`config.mk`:
```
export PLATFORM = asap7
export DESIGN_NAME = mult_trunc_pipe
export DESIGN_NICKNAME = d
export VERILOG_FILES = /design/src/rtl/mult_trunc_pipe.sv
export SDC_FILE = /design/constraint.sdc
export NUM_CORES = 1
export LEC_CHECK = 0
export BUFFER_PORTS_ARGS = -buffer_cell BUFx2_ASAP7_75t_R
export CAP_MARGIN = 20
export CORE_ASPECT_RATIO = 0.6
export CORE_MARGIN = 2
export CORE_UTILIZATION = 60
export CORNER = BC
export DETAILED_ROUTE_END_ITERATION = 7
export PLACE_DENSITY = 0.83
export SKIP_CTS_REPAIR_TIMING = 1
export SLEW_MARGIN = 25
export SYNTH_ARGS = -nofsm -noshare
export SYNTH_HDL_FRONTEND = slang
export SYNTH_SLANG_ARGS = --single-unit
```
`constraint.sdc`:
```
# times in ps, capacitances in fF
create_clock -name clk -period 390 [get_ports clk]
set_input_delay 78 -clock clk [delete_from_list [all_inputs] [get_ports clk]]
set_output_delay 78 -clock clk [all_outputs]
set_load 3 [all_outputs]
```
`src/rtl/mult_trunc_pipe.sv`:
```
// Two-stage pipelined unsigned multiplier with optional truncation of the low product columns.
// Stage 1 masks partial products and Wallace-reduces them to two rows; stage 2 adds them with a prefix adder.
module mult_trunc_pipe #(
    parameter int WIDTH = 7,
    parameter int TRUNC = 5
) (
    input  logic               clk,
    input  logic               rst,
    input  logic               in_valid,
    output logic               in_ready,
    input  logic [WIDTH-1:0]   in_a,
    input  logic [WIDTH-1:0]   in_b,
    input  logic               in_exact,
    output logic               out_valid,
    input  logic               out_ready,
    output logic [2*WIDTH-1:0] out_prod,
    output logic               out_exact
);
    localparam int PW     = 2 * WIDTH;
    localparam int HMAX   = WIDTH + 3;
    localparam int NSTAGE = 10;
    localparam int LVLS   = $clog2(PW);

    logic s2_adv, s1_adv;
    logic s1_valid_q, s1_valid_d;
    logic s1_exact_q, s1_exact_d;
    logic [PW-1:0] s1_row0_q, s1_row0_d;
    logic [PW-1:0] s1_row1_q, s1_row1_d;
    logic s2_valid_q, s2_valid_d;
    logic s2_exact_q, s2_exact_d;
    logic [PW-1:0] s2_prod_q, s2_prod_d;

    logic [PW-1:0][HMAX-1:0] col_bits, nxt_bits;
    int col_h [PW];
    int nxt_h [PW];
    logic busy;
    logic [PW-1:0] row0, row1;

    logic [PW-1:0] gen, prop, grp_g, grp_p, sum;

    // Column heights depend only on parameters, so every loop below folds to fixed adder wiring.
    always_comb begin
        col_bits = '0;
        nxt_bits = '0;
        busy     = 1'b0;
        for (int c = 0; c < PW; c++) begin
            col_h[c] = 0;
            nxt_h[c] = 0;
        end
        for (int i = 0; i < WIDTH; i++) begin
            for (int j = 0; j < WIDTH; j++) begin
                col_bits[i+j][col_h[i+j]] = in_a[i] & in_b[j] & (in_exact | (i + j >= TRUNC));
                col_h[i+j] = col_h[i+j] + 1;
            end
        end
        for (int s = 0; s < NSTAGE; s++) begin
            busy = 1'b0;
            for (int c = 0; c < PW; c++) begin
                if (col_h[c] > 2) busy = 1'b1;
            end
            if (busy) begin
                nxt_bits = '0;
                for (int c = 0; c < PW; c++) nxt_h[c] = 0;
                for (int c = 0; c < PW; c++) begin
                    for (int g = 0; g <= HMAX / 3; g++) begin
                        // Triples become full adders, a leftover pair a half adder, a single bit passes.
                        if (3 * g + 3 <= col_h[c]) begin
                            nxt_bits[c][nxt_h[c]] = col_bits[c][3*g] ^ col_bits[c][3*g+1] ^ col_bits[c][3*g+2];
                            nxt_h[c] = nxt_h[c] + 1;
                            if (c + 1 < PW) begin
                                nxt_bits[c+1][nxt_h[c+1]] = (col_bits[c][3*g] & col_bits[c][3*g+1])
                                                          | (col_bits[c][3*g] & col_bits[c][3*g+2])
                                                          | (col_bits[c][3*g+1] & col_bits[c][3*g+2]);
                                nxt_h[c+1] = nxt_h[c+1] + 1;
                            end
                        end else if (3 * g + 2 == col_h[c]) begin
                            nxt_bits[c][nxt_h[c]] = col_bits[c][3*g] ^ col_bits[c][3*g+1];
                            nxt_h[c] = nxt_h[c] + 1;
                            if (c + 1 < PW) begin
                                nxt_bits[c+1][nxt_h[c+1]] = col_bits[c][3*g] & col_bits[c][3*g+1];
                                nxt_h[c+1] = nxt_h[c+1] + 1;
                            end
                        end else if (3 * g + 1 == col_h[c]) begin
                            nxt_bits[c][nxt_h[c]] = col_bits[c][3*g];
                            nxt_h[c] = nxt_h[c] + 1;
                        end
                    end
                end
                col_bits = nxt_bits;
                for (int c = 0; c < PW; c++) col_h[c] = nxt_h[c];
            end
        end
        for (int c = 0; c < PW; c++) begin
            row0[c] = col_bits[c][0];
            row1[c] = col_bits[c][1];
        end
    end

    // Kogge-Stone prefix over generate/propagate; carry-in is zero.
    always_comb begin
        gen   = s1_row0_q & s1_row1_q;
        prop  = s1_row0_q ^ s1_row1_q;
        grp_g = gen;
        grp_p = prop;
        for (int l = 0; l < LVLS; l++) begin
            for (int i = PW - 1; i >= (1 << l); i--) begin
                grp_g[i] = grp_g[i] | (grp_p[i] & grp_g[i-(1<<l)]);
                grp_p[i] = grp_p[i] & grp_p[i-(1<<l)];
            end
        end
        sum = prop ^ {grp_g[PW-2:0], 1'b0};
    end

    always_comb begin
        s2_adv     = !s2_valid_q || out_ready;
        s1_adv     = !s1_valid_q || s2_adv;
        s1_valid_d = s1_adv ? in_valid : s1_valid_q;
        s1_exact_d = s1_exact_q;
        s1_row0_d  = s1_row0_q;
        s1_row1_d  = s1_row1_q;
        if (s1_adv && in_valid) begin
            s1_exact_d = in_exact;
            s1_row0_d  = row0;
            s1_row1_d  = row1;
        end
        s2_valid_d = s2_adv ? s1_valid_q : s2_valid_q;
        s2_exact_d = s2_exact_q;
        s2_prod_d  = s2_prod_q;
        if (s2_adv && s1_valid_q) begin
            s2_exact_d = s1_exact_q;
            s2_prod_d  = sum;
        end
    end

    always_ff @(posedge clk) begin
        if (rst) begin
            s1_valid_q <= 1'b0;
            s1_exact_q <= 1'b0;
            s1_row0_q  <= '0;
            s1_row1_q  <= '0;
            s2_valid_q <= 1'b0;
            s2_exact_q <= 1'b0;
            s2_prod_q  <= '0;
        end else begin
            s1_valid_q <= s1_valid_d;
            s1_exact_q <= s1_exact_d;
            s1_row0_q  <= s1_row0_d;
            s1_row1_q  <= s1_row1_d;
            s2_valid_q <= s2_valid_d;
            s2_exact_q <= s2_exact_d;
            s2_prod_q  <= s2_prod_d;
        end
    end

    assign in_ready  = s1_adv;
    assign out_valid = s2_valid_q;
    assign out_prod  = s2_prod_q;
    assign out_exact = s2_exact_q;

endmodule

```
== Word level (Yosys, flattened, before mapping) ==
Index checks and enable logic that the tools add are counted.

* Bits in registers: 41
* Input port bits: 19
* Output and inout bits: 17
* Word-level logic and storage cells: 399

* Bitwise gates (word level): 386
* Reduce and logical (&&, ||, !) cells: 6

{| class="wikitable"
|+ Operators by type and width
! cell !! number
|-
| AND 1 bit || 223
|-
| OR 1 bit || 87
|-
| XOR 1 bit || 73
|-
| XOR 14 bit || 2
|-
| AND 13 bit || 1
|-
| logical AND 1 bit || 2
|-
| logical NOT 1 bit || 2
|-
| logical OR 1 bit || 2
|}

== Logic depth before layout (Yosys ltp) ==
Gate-level depths: netlist (run 1).

* Word-level depth: 14
* Mapped depth: 12
* Depth with buffers taken out: 12

== Least setup slack after synthesis (run 1) ==
Ideal clock, no wire load.

* Kind: input to register
* Start: input port in_b[4]
* End: register s1_row1_q[9]
* Library setup time: 15.0 ps
* Data arrival time: 325.8 ps
* Data required time: 375.0 ps
* Path slack: 49.2 ps
* Stages on the path: 10
* Path buffers: 1
* Cells stage by stage: BUFx2 AND2x2 FAx1 INVx1 FAx1 FAx1 XNOR2x2 AND3x1 AO21x1 AND2x2

* Word-level cells in the longest chain between the ends: 11
* Elaborated cells on any way between the ends: 41
* Those cells by class: bitwise (41)

{| class="wikitable"
|+ Ends and longest elaborated chain
! what !! RTL line !! text
|-
| from (decl) || 12 || <nowiki>input logic [WIDTH-1:0] in_b,</nowiki>
|-
| AND 1 bit || 52 || <nowiki>col_bits[i+j][col_h[i+j]] = in_a[i] & in_b[j] & (in_exact | (i + j >= TRUNC));</nowiki>
|-
| AND 1 bit || 72 || <nowiki>| (col_bits[c][3*g] & col_bits[c][3*g+2])</nowiki>
|-
| OR 1 bit || 72 ||
|-
| OR 1 bit || 73 || <nowiki>| (col_bits[c][3*g+1] & col_bits[c][3*g+2]);</nowiki>
|-
| AND 1 bit (on tied branches) || 71, 72 ||
|-
| OR 1 bit || 72 ||
|-
| OR 1 bit || 73 ||
|-
| AND 1 bit (on tied branches) || 71, 72 ||
|-
| OR 1 bit || 72 ||
|-
| OR 1 bit || 73 ||
|-
| XOR 1 bit * || 77 || <nowiki>nxt_bits[c][nxt_h[c]] = col_bits[c][3*g] ^ col_bits[c][3*g+1];</nowiki>
|-
| to (signal assigned) || 148 || <nowiki>s1_row1_q <= s1_row1_d;</nowiki>
|-
| to (decl) || 28 || <nowiki>logic [PW-1:0] s1_row1_q, s1_row1_d;</nowiki>
|}

Mark *: on every way between the ends. The rest lies on a longest branch, timed or not.
A chain may end at the register's enable or synchronous reset.

== Worst setup path after layout (run 1) ==
* Start: input port in_b[6]
* End: register s1_row1_q[9]

* Word-level cells in the longest chain between the ends: 11
* Elaborated cells on any way between the ends: 44
* Those cells by class: bitwise (44)

{| class="wikitable"
|+ Ends and longest elaborated chain
! what !! RTL line
|-
| AND 1 bit || 52
|-
| AND 1 bit (on tied branches) || 71, 72
|-
| OR 1 bit || 72
|-
| OR 1 bit || 73
|-
| AND 1 bit (on tied branches) || 71, 72
|-
| OR 1 bit || 72
|-
| OR 1 bit || 73
|-
| AND 1 bit (on tied branches) || 71, 72
|-
| OR 1 bit || 72
|-
| OR 1 bit || 73
|-
| XOR 1 bit * || 77
|}

Marks and branches as above.

==> metrics.yaml, run 1 <==
outcome:
  status: "completed"
detailed_routing:
  drc: 0
  avgViaCountPerCell: 6.78
  drt_iter0_markers: 118
  ant_nets: 0
  num_vias: 2888
  wl_microns: 760
  post_drt_wl_per_cell_microns: 1.78
  drt-pass1-iter-count: 4
clocking:
  clock-root-buffer: "BUFx4"
  clk_pin_slew_ps: 17
  cts_buffers: 5
  clk_latency_ps: 42
  cts.sinks: 41
  cts_tree: "done"
  htreeDepth: 2
  cts.path.max_buffers: 2
timing:
  fin_crit_ps: 306
  rsz0062_at_grt: "false"
  finalHoldViolCount: 0
  slew_viol_final: 0
  finalSetupViolations: 0
  fin_crit_sh_pct: 78.6
  max_freq_mhz: 3260
  setup_tns_ps: 0
  skew_ps: 2.07
  relSlewSlack_pct: 53.9
  worst_pin_slew_ps: 148
final_layout:
  antennaDiodeCount: 0
  multi_input_area_sq_um: 27.8
  drive_above_1_share_pct: 36.5
  regArea_sq_um: 12.0
  fillers: 402
  design_area_sq_um: 47.1
  nets: 424
  synthToLayoutAreaGrowth_pct: 5.59
yosys:
  synthDistinctLibCells: 33
  avgSynthCellArea_sq_um: 0.123
  synth_seq_area_share_pct: 26.8
  async_flop_share_pct: 0
  syn_area_sq_um: 44.6
  syn_inst: 362
  syn_nets: 408
  yosys_warnings: 1
  ys_seq_elements: 41
  synth_flop_cell: "DFFHQNx1"
floorplan:
  num_io_pins: 36
  fp-row-count: 24
  core_area_sq_um: 71.7
  dieArea_sq_um: 162
  die_w_microns: 15.1
  start_util_pct: 62.2
  die_height_microns: 10.7
placed_design:
  io_buffers: 35
  place_area_sq_um: 46.4
  dp_hpwl_microns: 610
  gp_congestion: 0.565
pwr:
  combPwrFrac_pct: 40.5
  switchingPower_mw: 0.154
  peakVddDrop_v: 0.00396
  switching_share_pct: 32.7
  internal_power_mw: 0.317
  seqPwrFrac_pct: 40.1
  powerDensity_nw_per_um2: 10000
  p_leak_nw: 31.8
  clkPwrFrac_pct: 19.4
worst_setup_path:
  critPathMaxStageDelay_ps: 53
  cp.required_ps: 424
  path_buf_inv: 2
  critPathSlowestCell: "FAx1"
  start_kind: "input port"
  crit_chain: "BUFx2, AND2x2, FAx1, INVx1, FAx1, FAx1, XNOR2x2, AND3x1, AO21x1, AND2x2"
  cp_top_family: "adder cells"
  crit_top_cell: "FAx1"
  timing.critical_path.fanout_max: 10
  critPathCaptureType: "flop"
  path_class: "input port to flop"
  arrival_ps: 341
global_route:
  grtUsageTotal_pct: 6.00
  grt-ovfl-total: 0
  grt_max_degree: 36
  grt_pass1_wl_mm: 1.27
  grt_pass1_vias: 2806
hold_path:
  hp-class: "flop to flop"
flow_run:
  cap_viol_max_count: 0
## cells in the mapped netlist (2+ instances only)
cell,instances,area (sq um)
AND2x4,2,0.292
AOI21x1,2,0.233
AND4x1,4,0.408
XOR2x2,12,1.92
OR3x1,8,0.700
AO21x1,14,1.22
AND3x1,15,1.31
MAJx2,6,0.787
INVx1,61,2.67
XNOR2x1,2,0.350
NOR2x1,16,1.40
OA21x2,9,0.919
BUFx6f,3,0.437
BUFx2,22,1.60
XNOR2x2,14,2.25
DFFHQNx1,41,12.0
FAx1,27,5.51
AND2x2,19,1.66
OA211x2,28,3.27
AOI211x1,2,0.350
NAND2x1,43,3.76
## metrics by stage
stage               instances  hold WS (ps)  setup slack [ps]  util (%)  power [mW]
CTS                       426          50.1              82.3      65.7       0.474
global route              426          51.5              74.6      65.7       0.486
floorplan                 362          47.1              49.2         -       0.369
finish                    426          50.2              83.5      65.7       0.471
detailed placement        419          49.3              32.1      64.7       0.386
global placement          419          49.0              36.3      64.7       0.384
## power by group through the flow
stage / Sequential (mW) / Clock, mW / Combinational, mW
2_1_floorplan: 0.193 / 0 / 0.176
3_3_place_gp: 0.195 / 0 / 0.189
3_5_place_dp: 0.195 / 0 / 0.191
4_1_cts: 0.189 / 0.0927 / 0.192
5_1_grt: 0.190 / 0.0978 / 0.199
6_report: 0.189 / 0.0913 / 0.191
## layout make-up
class / count / share of cell area, %
inverter: 61 / 5.66
timing repair buffer: 36 / 5.60
multi-input combinational: 233 / 58.9
sequential: 41 / 25.4
tap: 48 / 2.97
clock buffer: 7 / 1.49
## cells by family after synthesis
group | after synthesis | share of synthesized area [%]
xor+xnor | 29 | 10.5
flops | 41 | 26.8
fa+ha+maj | 33 | 14.1
buf+inv | 88 | 11.0
simple gates | 110 | 22.1
compound gates | 61 | 15.5
## state kept, by name, summed over array words and instances, names as in the netlist
| signal | cells |
|---|---|
| out_exact | 1 |
| out_prod | 14 |
| out_valid | 1 |
| s1_exact_q | 1 |
| s1_row0_q | 14 |
| s1_row1_q | 9 |
| s1_valid_q | 1 |
## metal layers
metal	vias up	global-route usage [%]	wire length, microns	part of all wire, %
M1	1111	-	-	-
M2	1589	13.7	296	39
M3	162	11.2	351	46
M4	26	2.86	90	12
M5	0	1.44	21	2.8
M6	0	0	0	0
M7	-	0	0	0
## final timing paths
path                        startpoint                         to  slack [ps]  cells past startpoint
max                            in_b[6]  s1_row1_q[9]$_SDFFE_PP0P_          84                     10
min          s1_row0_q[7]$_SDFFE_PP0P_  s1_row0_q[7]$_SDFFE_PP0P_          50                      2
max reg2reg  s1_row1_q[5]$_SDFFE_PP0P_  out_prod[10]$_SDFFE_PP0P_         110                     12
min reg2reg  s1_row0_q[7]$_SDFFE_PP0P_  s1_row0_q[7]$_SDFFE_PP0P_          50                      2
## cells in the final DEF (no fill, tap or decap), types with 2 or more instances in the layout
cell type  Yosys  routed
INVx1         61      61
AND3x1        15      15
AND2x4         2       2
NAND2x1       43      43
OA211x2       28      28
AND2x2        19      19
DFFHQNx1      41      41
BUFx2         22      36
AOI21x1        2       2
AO21x1        14      14
NOR2x1        16      16
AND4x1         4       4
MAJx2          6       6
OA21x2         9       9
BUFx4          0       5
XNOR2x2       14      14
XOR2x2        12      12
XNOR2x1        2       2
FAx1          27      27
OR3x1          8       8
AOI211x1       2       2
## tightest hold or removal path: cells and delay by family (launching register included)
family,cells,cell delay [ps]
DFF,1,39
and+or+nand+nor,1,6
AOI/OAI and AO/OA,1,18
Note: power is estimated with default switching activity, not from simulation.
==> run 2, diff against run 1 <==
==> constraint.sdc (replaced) <==
# times in ps, capacitances in fF
create_clock -name clk -period 299 [get_ports clk]
set_input_delay 59.8 -clock clk [delete_from_list [all_inputs] [get_ports clk]]
set_output_delay 59.8 -clock clk [all_outputs]
set_load 3 [all_outputs]
==> metrics.yaml, run 2 (synthesized netlist as in run 1, its figures left out) <==
outcome:
  status: "completed"
hold_path:
  hp-class: "input port to flop"
global_route:
  grt_pass1_vias: 2892  # +3.1%
  grt-ovfl-total: 0  # unchanged
  grt_pass1_wl_mm: 1.36  # +6.7%
  grtUsageTotal_pct: 6.38  # +0.38 points
  grt_max_degree: 26  # -28%
worst_setup_path:
  cp.required_ps: 333  # -91 ps
  critPathSlowestCell: "DFFHQNx1"
  rrSetupSlack_ps: 18  # -92 ps
  crit_top_cell: "FAx1"
  worst-path-stages: 12  # +2
  r2r-start: "s1_row1_q[5]$_SDFFE_PP0P_"
  arrival_ps: 315  # -26 ps
  critPathMaxStageDelay_ps: 46  # -6 ps
  cp_top_family: "adder cells"
  path_class: "flop to flop"
  path_buf_inv: 3  # +1
  r2r_cells: 12  # unchanged
  crit_end: "out_prod[10]$_SDFFE_PP0P_"
  r2r_end: "out_prod[10]$_SDFFE_PP0P_"
  critPathLaunch: "s1_row1_q[5]$_SDFFE_PP0P_"
  critPathCaptureType: "flop"
  timing.critical_path.fanout_max: 3  # -7
  crit_chain: "NOR2x1, FAx1, INVx1, FAx1, INVx1, FAx1, INVx1, FAx1, XOR2x2, XNOR2x2, NAND2x1, OA211x2"
  start_kind: "flop"
floorplan:
  dieArea_sq_um: 162  # unchanged
  core_area_sq_um: 71.7  # unchanged
  die_w_microns: 15.1  # unchanged
  fp-row-count: 24  # unchanged
  num_io_pins: 36  # unchanged
  start_util_pct: 62.2  # unchanged
  die_height_microns: 10.7  # unchanged
detailed_routing:
  num_vias: 3050  # +5.6%
  drt_iter0_markers: 67  # -43%
  avgViaCountPerCell: 6.76  # -0.24%
  drt-pass1-iter-count: 4  # unchanged
  wl_microns: 806  # +6.1%
  drc: 0  # unchanged
  post_drt_wl_per_cell_microns: 1.79  # +0.17%
  ant_nets: 0  # unchanged
clocking:
  cts_buffers: 5  # unchanged
  cts.sinks: 41  # unchanged
  clk_pin_slew_ps: 17  # about the same
  clock-root-buffer: "BUFx4"
  cts.path.max_buffers: 2  # unchanged
  cts_tree: "done"
  clk_latency_ps: 42  # about the same
  htreeDepth: 2  # unchanged
pwr:
  powerDensity_nw_per_um2: 12600  # +26%
  peakVddDrop_v: 0.00573  # +45%
  p_leak_nw: 34.2  # +7.4%
flow_run:
  cap_viol_max_count: 0  # unchanged
final_layout:
  nets: 449  # +5.9%
  design_area_sq_um: 49.7  # +5.5%
  drive_above_1_share_pct: 40.4  # +3.9 points
  antennaDiodeCount: 0  # unchanged
  final_common_cell: "INVx1"
  synthToLayoutAreaGrowth_pct: 11.4
  fin_cells: 451  # +5.9%
  final_cell_mix: "INVx1, NAND2x1, DFFHQNx1, BUFx2, OA211x2"
  fillers: 394  # -2.0%
placed_design:
  io_buffers: 35  # unchanged
  placedCellCount: 444  # +6.0%
  dp_hpwl_microns: 677  # +11%
  place_area_sq_um: 49.0  # +5.6%
  gp_congestion: 0.548  # -3.0%
timing:
  skew_ps: 2.16  # +0.0876 ps
  setup_tns_ps: 0  # unchanged
  worst_pin_slew_ps: 129  # -18.8 ps
  fin_crit_ps: 281
  relSlewSlack_pct: 59.7  # +5.9 points
  max_freq_mhz: 3560
  finalHoldViolCount: 0  # unchanged
  finalSetupViolations: 0  # unchanged
  slew_viol_final: 0  # unchanged
  rsz0062_at_grt: "false"
  fin_crit_sh_pct: 94.0
## run 2: cell count changes in the layout (fill, tap and decap cells not counted)
cell    delta
BUFx3     +24
AND2x2     -6
AND2x4     +6
BUFx6f     +1
## run 2: power by group
part | total, mW | leakage, nW | switching (mW) | internal [mW]
registers | 0.247 | 6.65 | 0.0135 | 0.233
clock network | 0.118 | 0.511 | 0.0655 | 0.0525
logic | 0.264 | 27.0 | 0.125 | 0.139
total | 0.629 | 34.2 | 0.204 | 0.425
## run 2: worst min-delay path by stage
stage	startpoint	endpoint	slack, ps	cells past startpoint
finish	rst	s1_valid_q$_SDFFE_PP0P_	37	2
global route	rst	s1_valid_q$_SDFFE_PP0P_	36	2
CTS	rst	s1_valid_q$_SDFFE_PP0P_	36	2
detailed placement	s1_row0_q[7]$_SDFFE_PP0P_	s1_row0_q[7]$_SDFFE_PP0P_	49	2
global placement	s1_row0_q[7]$_SDFFE_PP0P_	s1_row0_q[7]$_SDFFE_PP0P_	49	2
floorplan	s1_row0_q[7]$_SDFFE_PP0P_	s1_row0_q[7]$_SDFFE_PP0P_	47	2
## run 2: final cells by class
type | count | area, sq um | share of cell area, %
multi-input cells | 233 | 28.1 | 56.5
inverters | 61 | 2.67 | 5.37
repair buffers | 61 | 4.88 | 9.82
well taps | 48 | 1.40 | 2.82
clock buffers | 7 | 0.700 | 1.41
flip-flops and latches | 41 | 12.0 | 24.0
## run 2: per-stage QoR
step / power [mW] / util (%) / hold WS, ps / worst slack (ps)
floorplan: 0.486 / - / 47.1 / -4.05
global placement: 0.515 / 68.3 / 48.9 / -21.0
detailed placement: 0.519 / 68.3 / 49.1 / -25.7
CTS: 0.631 / 69.3 / 36.1 / 18.5
global route: 0.648 / 69.3 / 36.5 / 7.32
finish: 0.629 / 69.3 / 37.2 / 17.8
## run 2: routing by layer
layer  vias to the layer above  wire length (microns)  GRT usage (%)
M7                           -                      0              0
M6                           0                      0              0
M5                           0                     10          0.772
M4                          26                     94           3.01
M3                         171                    375           11.8
M2                        1692                    325           15.4
M1                        1161                      -              -
==> run 3, diff against run 2 <==
--- a/config.mk
+++ b/config.mk
@@ -11,8 +11,9 @@
 export CORE_MARGIN = 2
 export CORE_UTILIZATION = 60
 export CORNER = BC
+export CTS_CLUSTER_SIZE = 24
 export DETAILED_ROUTE_END_ITERATION = 7
-export PLACE_DENSITY = 0.83
+export PLACE_DENSITY_LB_ADDON = 0.25
 export SKIP_CTS_REPAIR_TIMING = 1
 export SLEW_MARGIN = 25
 export SYNTH_ARGS = -nofsm -noshare
==> metrics.yaml, run 3 (synthesized netlist as in run 1, its figures left out) <==
timing:
  worst_pin_slew_ps: 126  # -3.04 ps
  fin_crit_ps: 280  # -0.832 ps
  fin_crit_sh_pct: 93.8  # -0.28 points
  finalSetupViolations: 0  # unchanged
  max_freq_mhz: 3570  # +0.30%
  slew_viol_final: 0  # unchanged
  finalHoldViolCount: 0  # unchanged
  rsz0062_at_grt: "false"
  hold_ws_ps: 35.7  # -1.52 ps
  skew_ps: 2.29  # +0.129 ps
  relSlewSlack_pct: 60.7  # +0.95 points
placed_design:
  gp_congestion: 0.561  # +2.3%
  io_buffers: 35  # unchanged
  placedCellCount: 445  # +0.23%
  dp_hpwl_microns: 672  # -0.68%
floorplan:
  core_area_sq_um: 71.7  # unchanged
  num_io_pins: 36  # unchanged
  fp-row-count: 24  # unchanged
  die_w_microns: 15.1  # unchanged
  start_util_pct: 62.2  # unchanged
  dieArea_sq_um: 162  # unchanged
  die_height_microns: 10.7  # unchanged
detailed_routing:
  avgViaCountPerCell: 6.68  # -1.2%
  wl_microns: 806  # unchanged
  ant_nets: 0  # unchanged
  drt_iter0_markers: 103  # +54%
  drc: 0  # unchanged
  post_drt_wl_per_cell_microns: 1.78  # -0.44%
  drt-pass1-iter-count: 4  # unchanged
  num_vias: 3026  # -0.79%
pwr:
  clkPwrFrac_pct: 19.4  # +0.6 points
  seqPwrFrac_pct: 39.0  # -0.3 points
  switchingPower_mw: 0.207  # +1.5%
  powerDensity_nw_per_um2: 12700  # +0.40%
  switching_share_pct: 32.6  # +0.24 points
  peakVddDrop_v: 0.00542  # -5.4%
  p_leak_nw: 34.3  # +0.50%
  combPwrFrac_pct: 41.6  # -0.4 points
  power_mw: 0.633  # +0.73%
  internal_power_mw: 0.427  # +0.36%
final_layout:
  fin_cells: 453  # +0.44%
  post-route-util_pct: 69.5  # +0.22 points
  nets: 450  # +0.22%
  final_cell_mix: "INVx1, NAND2x1, DFFHQNx1, BUFx2, OA211x2"
  drive_above_1_share_pct: 40.7  # +0.29 points
  fillers: 396  # +0.51%
  antennaDiodeCount: 0  # unchanged
  synthToLayoutAreaGrowth_pct: 11.8
  final_common_cell: "INVx1"
clocking:
  clk_pin_slew_ps: 18  # +2 ps
  clock-root-buffer: "BUFx4"
  cts_buffers: 5  # unchanged
  clk_latency_ps: 42  # about the same
  cts.path.max_buffers: 2  # unchanged
  htreeDepth: 2  # unchanged
  cts.sinks: 41  # unchanged
  cts_tree: "done"
hold_path:
  hp-class: "input port to flop"
global_route:
  grt_pass1_wl_mm: 1.36  # +0.22%
  grtUsageTotal_pct: 6.42  # +0.040 points
  grt_pass1_vias: 2945  # +1.8%
  grt_max_degree: 23  # -12%
  grt-ovfl-total: 0  # unchanged
worst_setup_path:
  path_class: "flop to flop"
  cp.required_ps: 333  # about the same
  start_kind: "flop"
  arrival_ps: 314  # about the same
  critPathCaptureType: "flop"
  timing.critical_path.fanout_max: 3  # unchanged
outcome:
  status: "completed"
flow_run:
  cap_viol_max_count: 0  # unchanged
-- run 3: cell count changes in the layout (fill, tap and decap cells not counted), sizes merged --
cell  previous run  this run
BUF             68        69
INV             61        62
-- run 3: cell type report --
type | instances | area [sq um] | area share (%)
sequential | 41 | 12.0 | 24.0
tap | 48 | 1.40 | 2.81
inverter | 61 | 2.67 | 5.35
timing repair buffer | 62 | 4.97 | 9.97
multi-input combinational | 233 | 28.1 | 56.4
clock buffer | 7 | 0.700 | 1.40
clock inverter | 1 | 0.0729 | 0.146
-- run 3: per-stage QoR --
step | area, sq um | TNS, ps | setup slack [ps]
5_1_grt | 49.9 | 0 | 4.35
2_1_floorplan | 45.5 | -4.05 | -4.05
6_report | 49.9 | 0 | 18.7
3_5_place_dp | 49.1 | -172 | -24.8
3_3_place_gp | 49.1 | -136 | -21.9
4_1_cts | 49.9 | 0 | 16.8
-- run 3: path summary, 6_finish.rpt --
path                                   from                        end  slack, ps  cells after the start
hold reg to reg   s1_row0_q[7]$_SDFFE_PP0P_  s1_row0_q[7]$_SDFFE_PP0P_         51                      2
hold / removal                          rst    s1_valid_q$_SDFFE_PP0P_         36                      2
setup / recovery  s1_row1_q[5]$_SDFFE_PP0P_  out_prod[10]$_SDFFE_PP0P_         19                     12
setup reg to reg  s1_row1_q[5]$_SDFFE_PP0P_  out_prod[10]$_SDFFE_PP0P_         19                     12
-- run 3: power by group through the flow --
stage	registers (mW)	logic, mW	clock network [mW]
2_1_floorplan	0.251	0.235	0
3_3_place_gp	0.254	0.262	0
3_5_place_dp	0.254	0.264	0
4_1_cts	0.247	0.265	0.123
5_1_grt	0.248	0.276	0.131
6_report	0.247	0.264	0.123
-- run 3: critical path: stages (launching register included) --
cell      delay (ps)
DFFHQNx1          46
NOR2x1            15
FAx1              18
INVx1             12
FAx1              17
INVx1             12
FAx1              24
INVx1             14
FAx1              27
XOR2x2            33
XNOR2x2           25
NAND2x1            7
OA211x2           22
-- run 3: per-layer routing --
metal | up-vias | GRT usage (%) | wire length (microns)
M6 | 0 | 0 | 0
M1 | 1163 | - | -
M7 | - | 0 | 0
M2 | 1657 | 16.1 | 335
M4 | 27 | 3.06 | 96
M5 | 0 | 1.03 | 14
M3 | 179 | 11.1 | 359
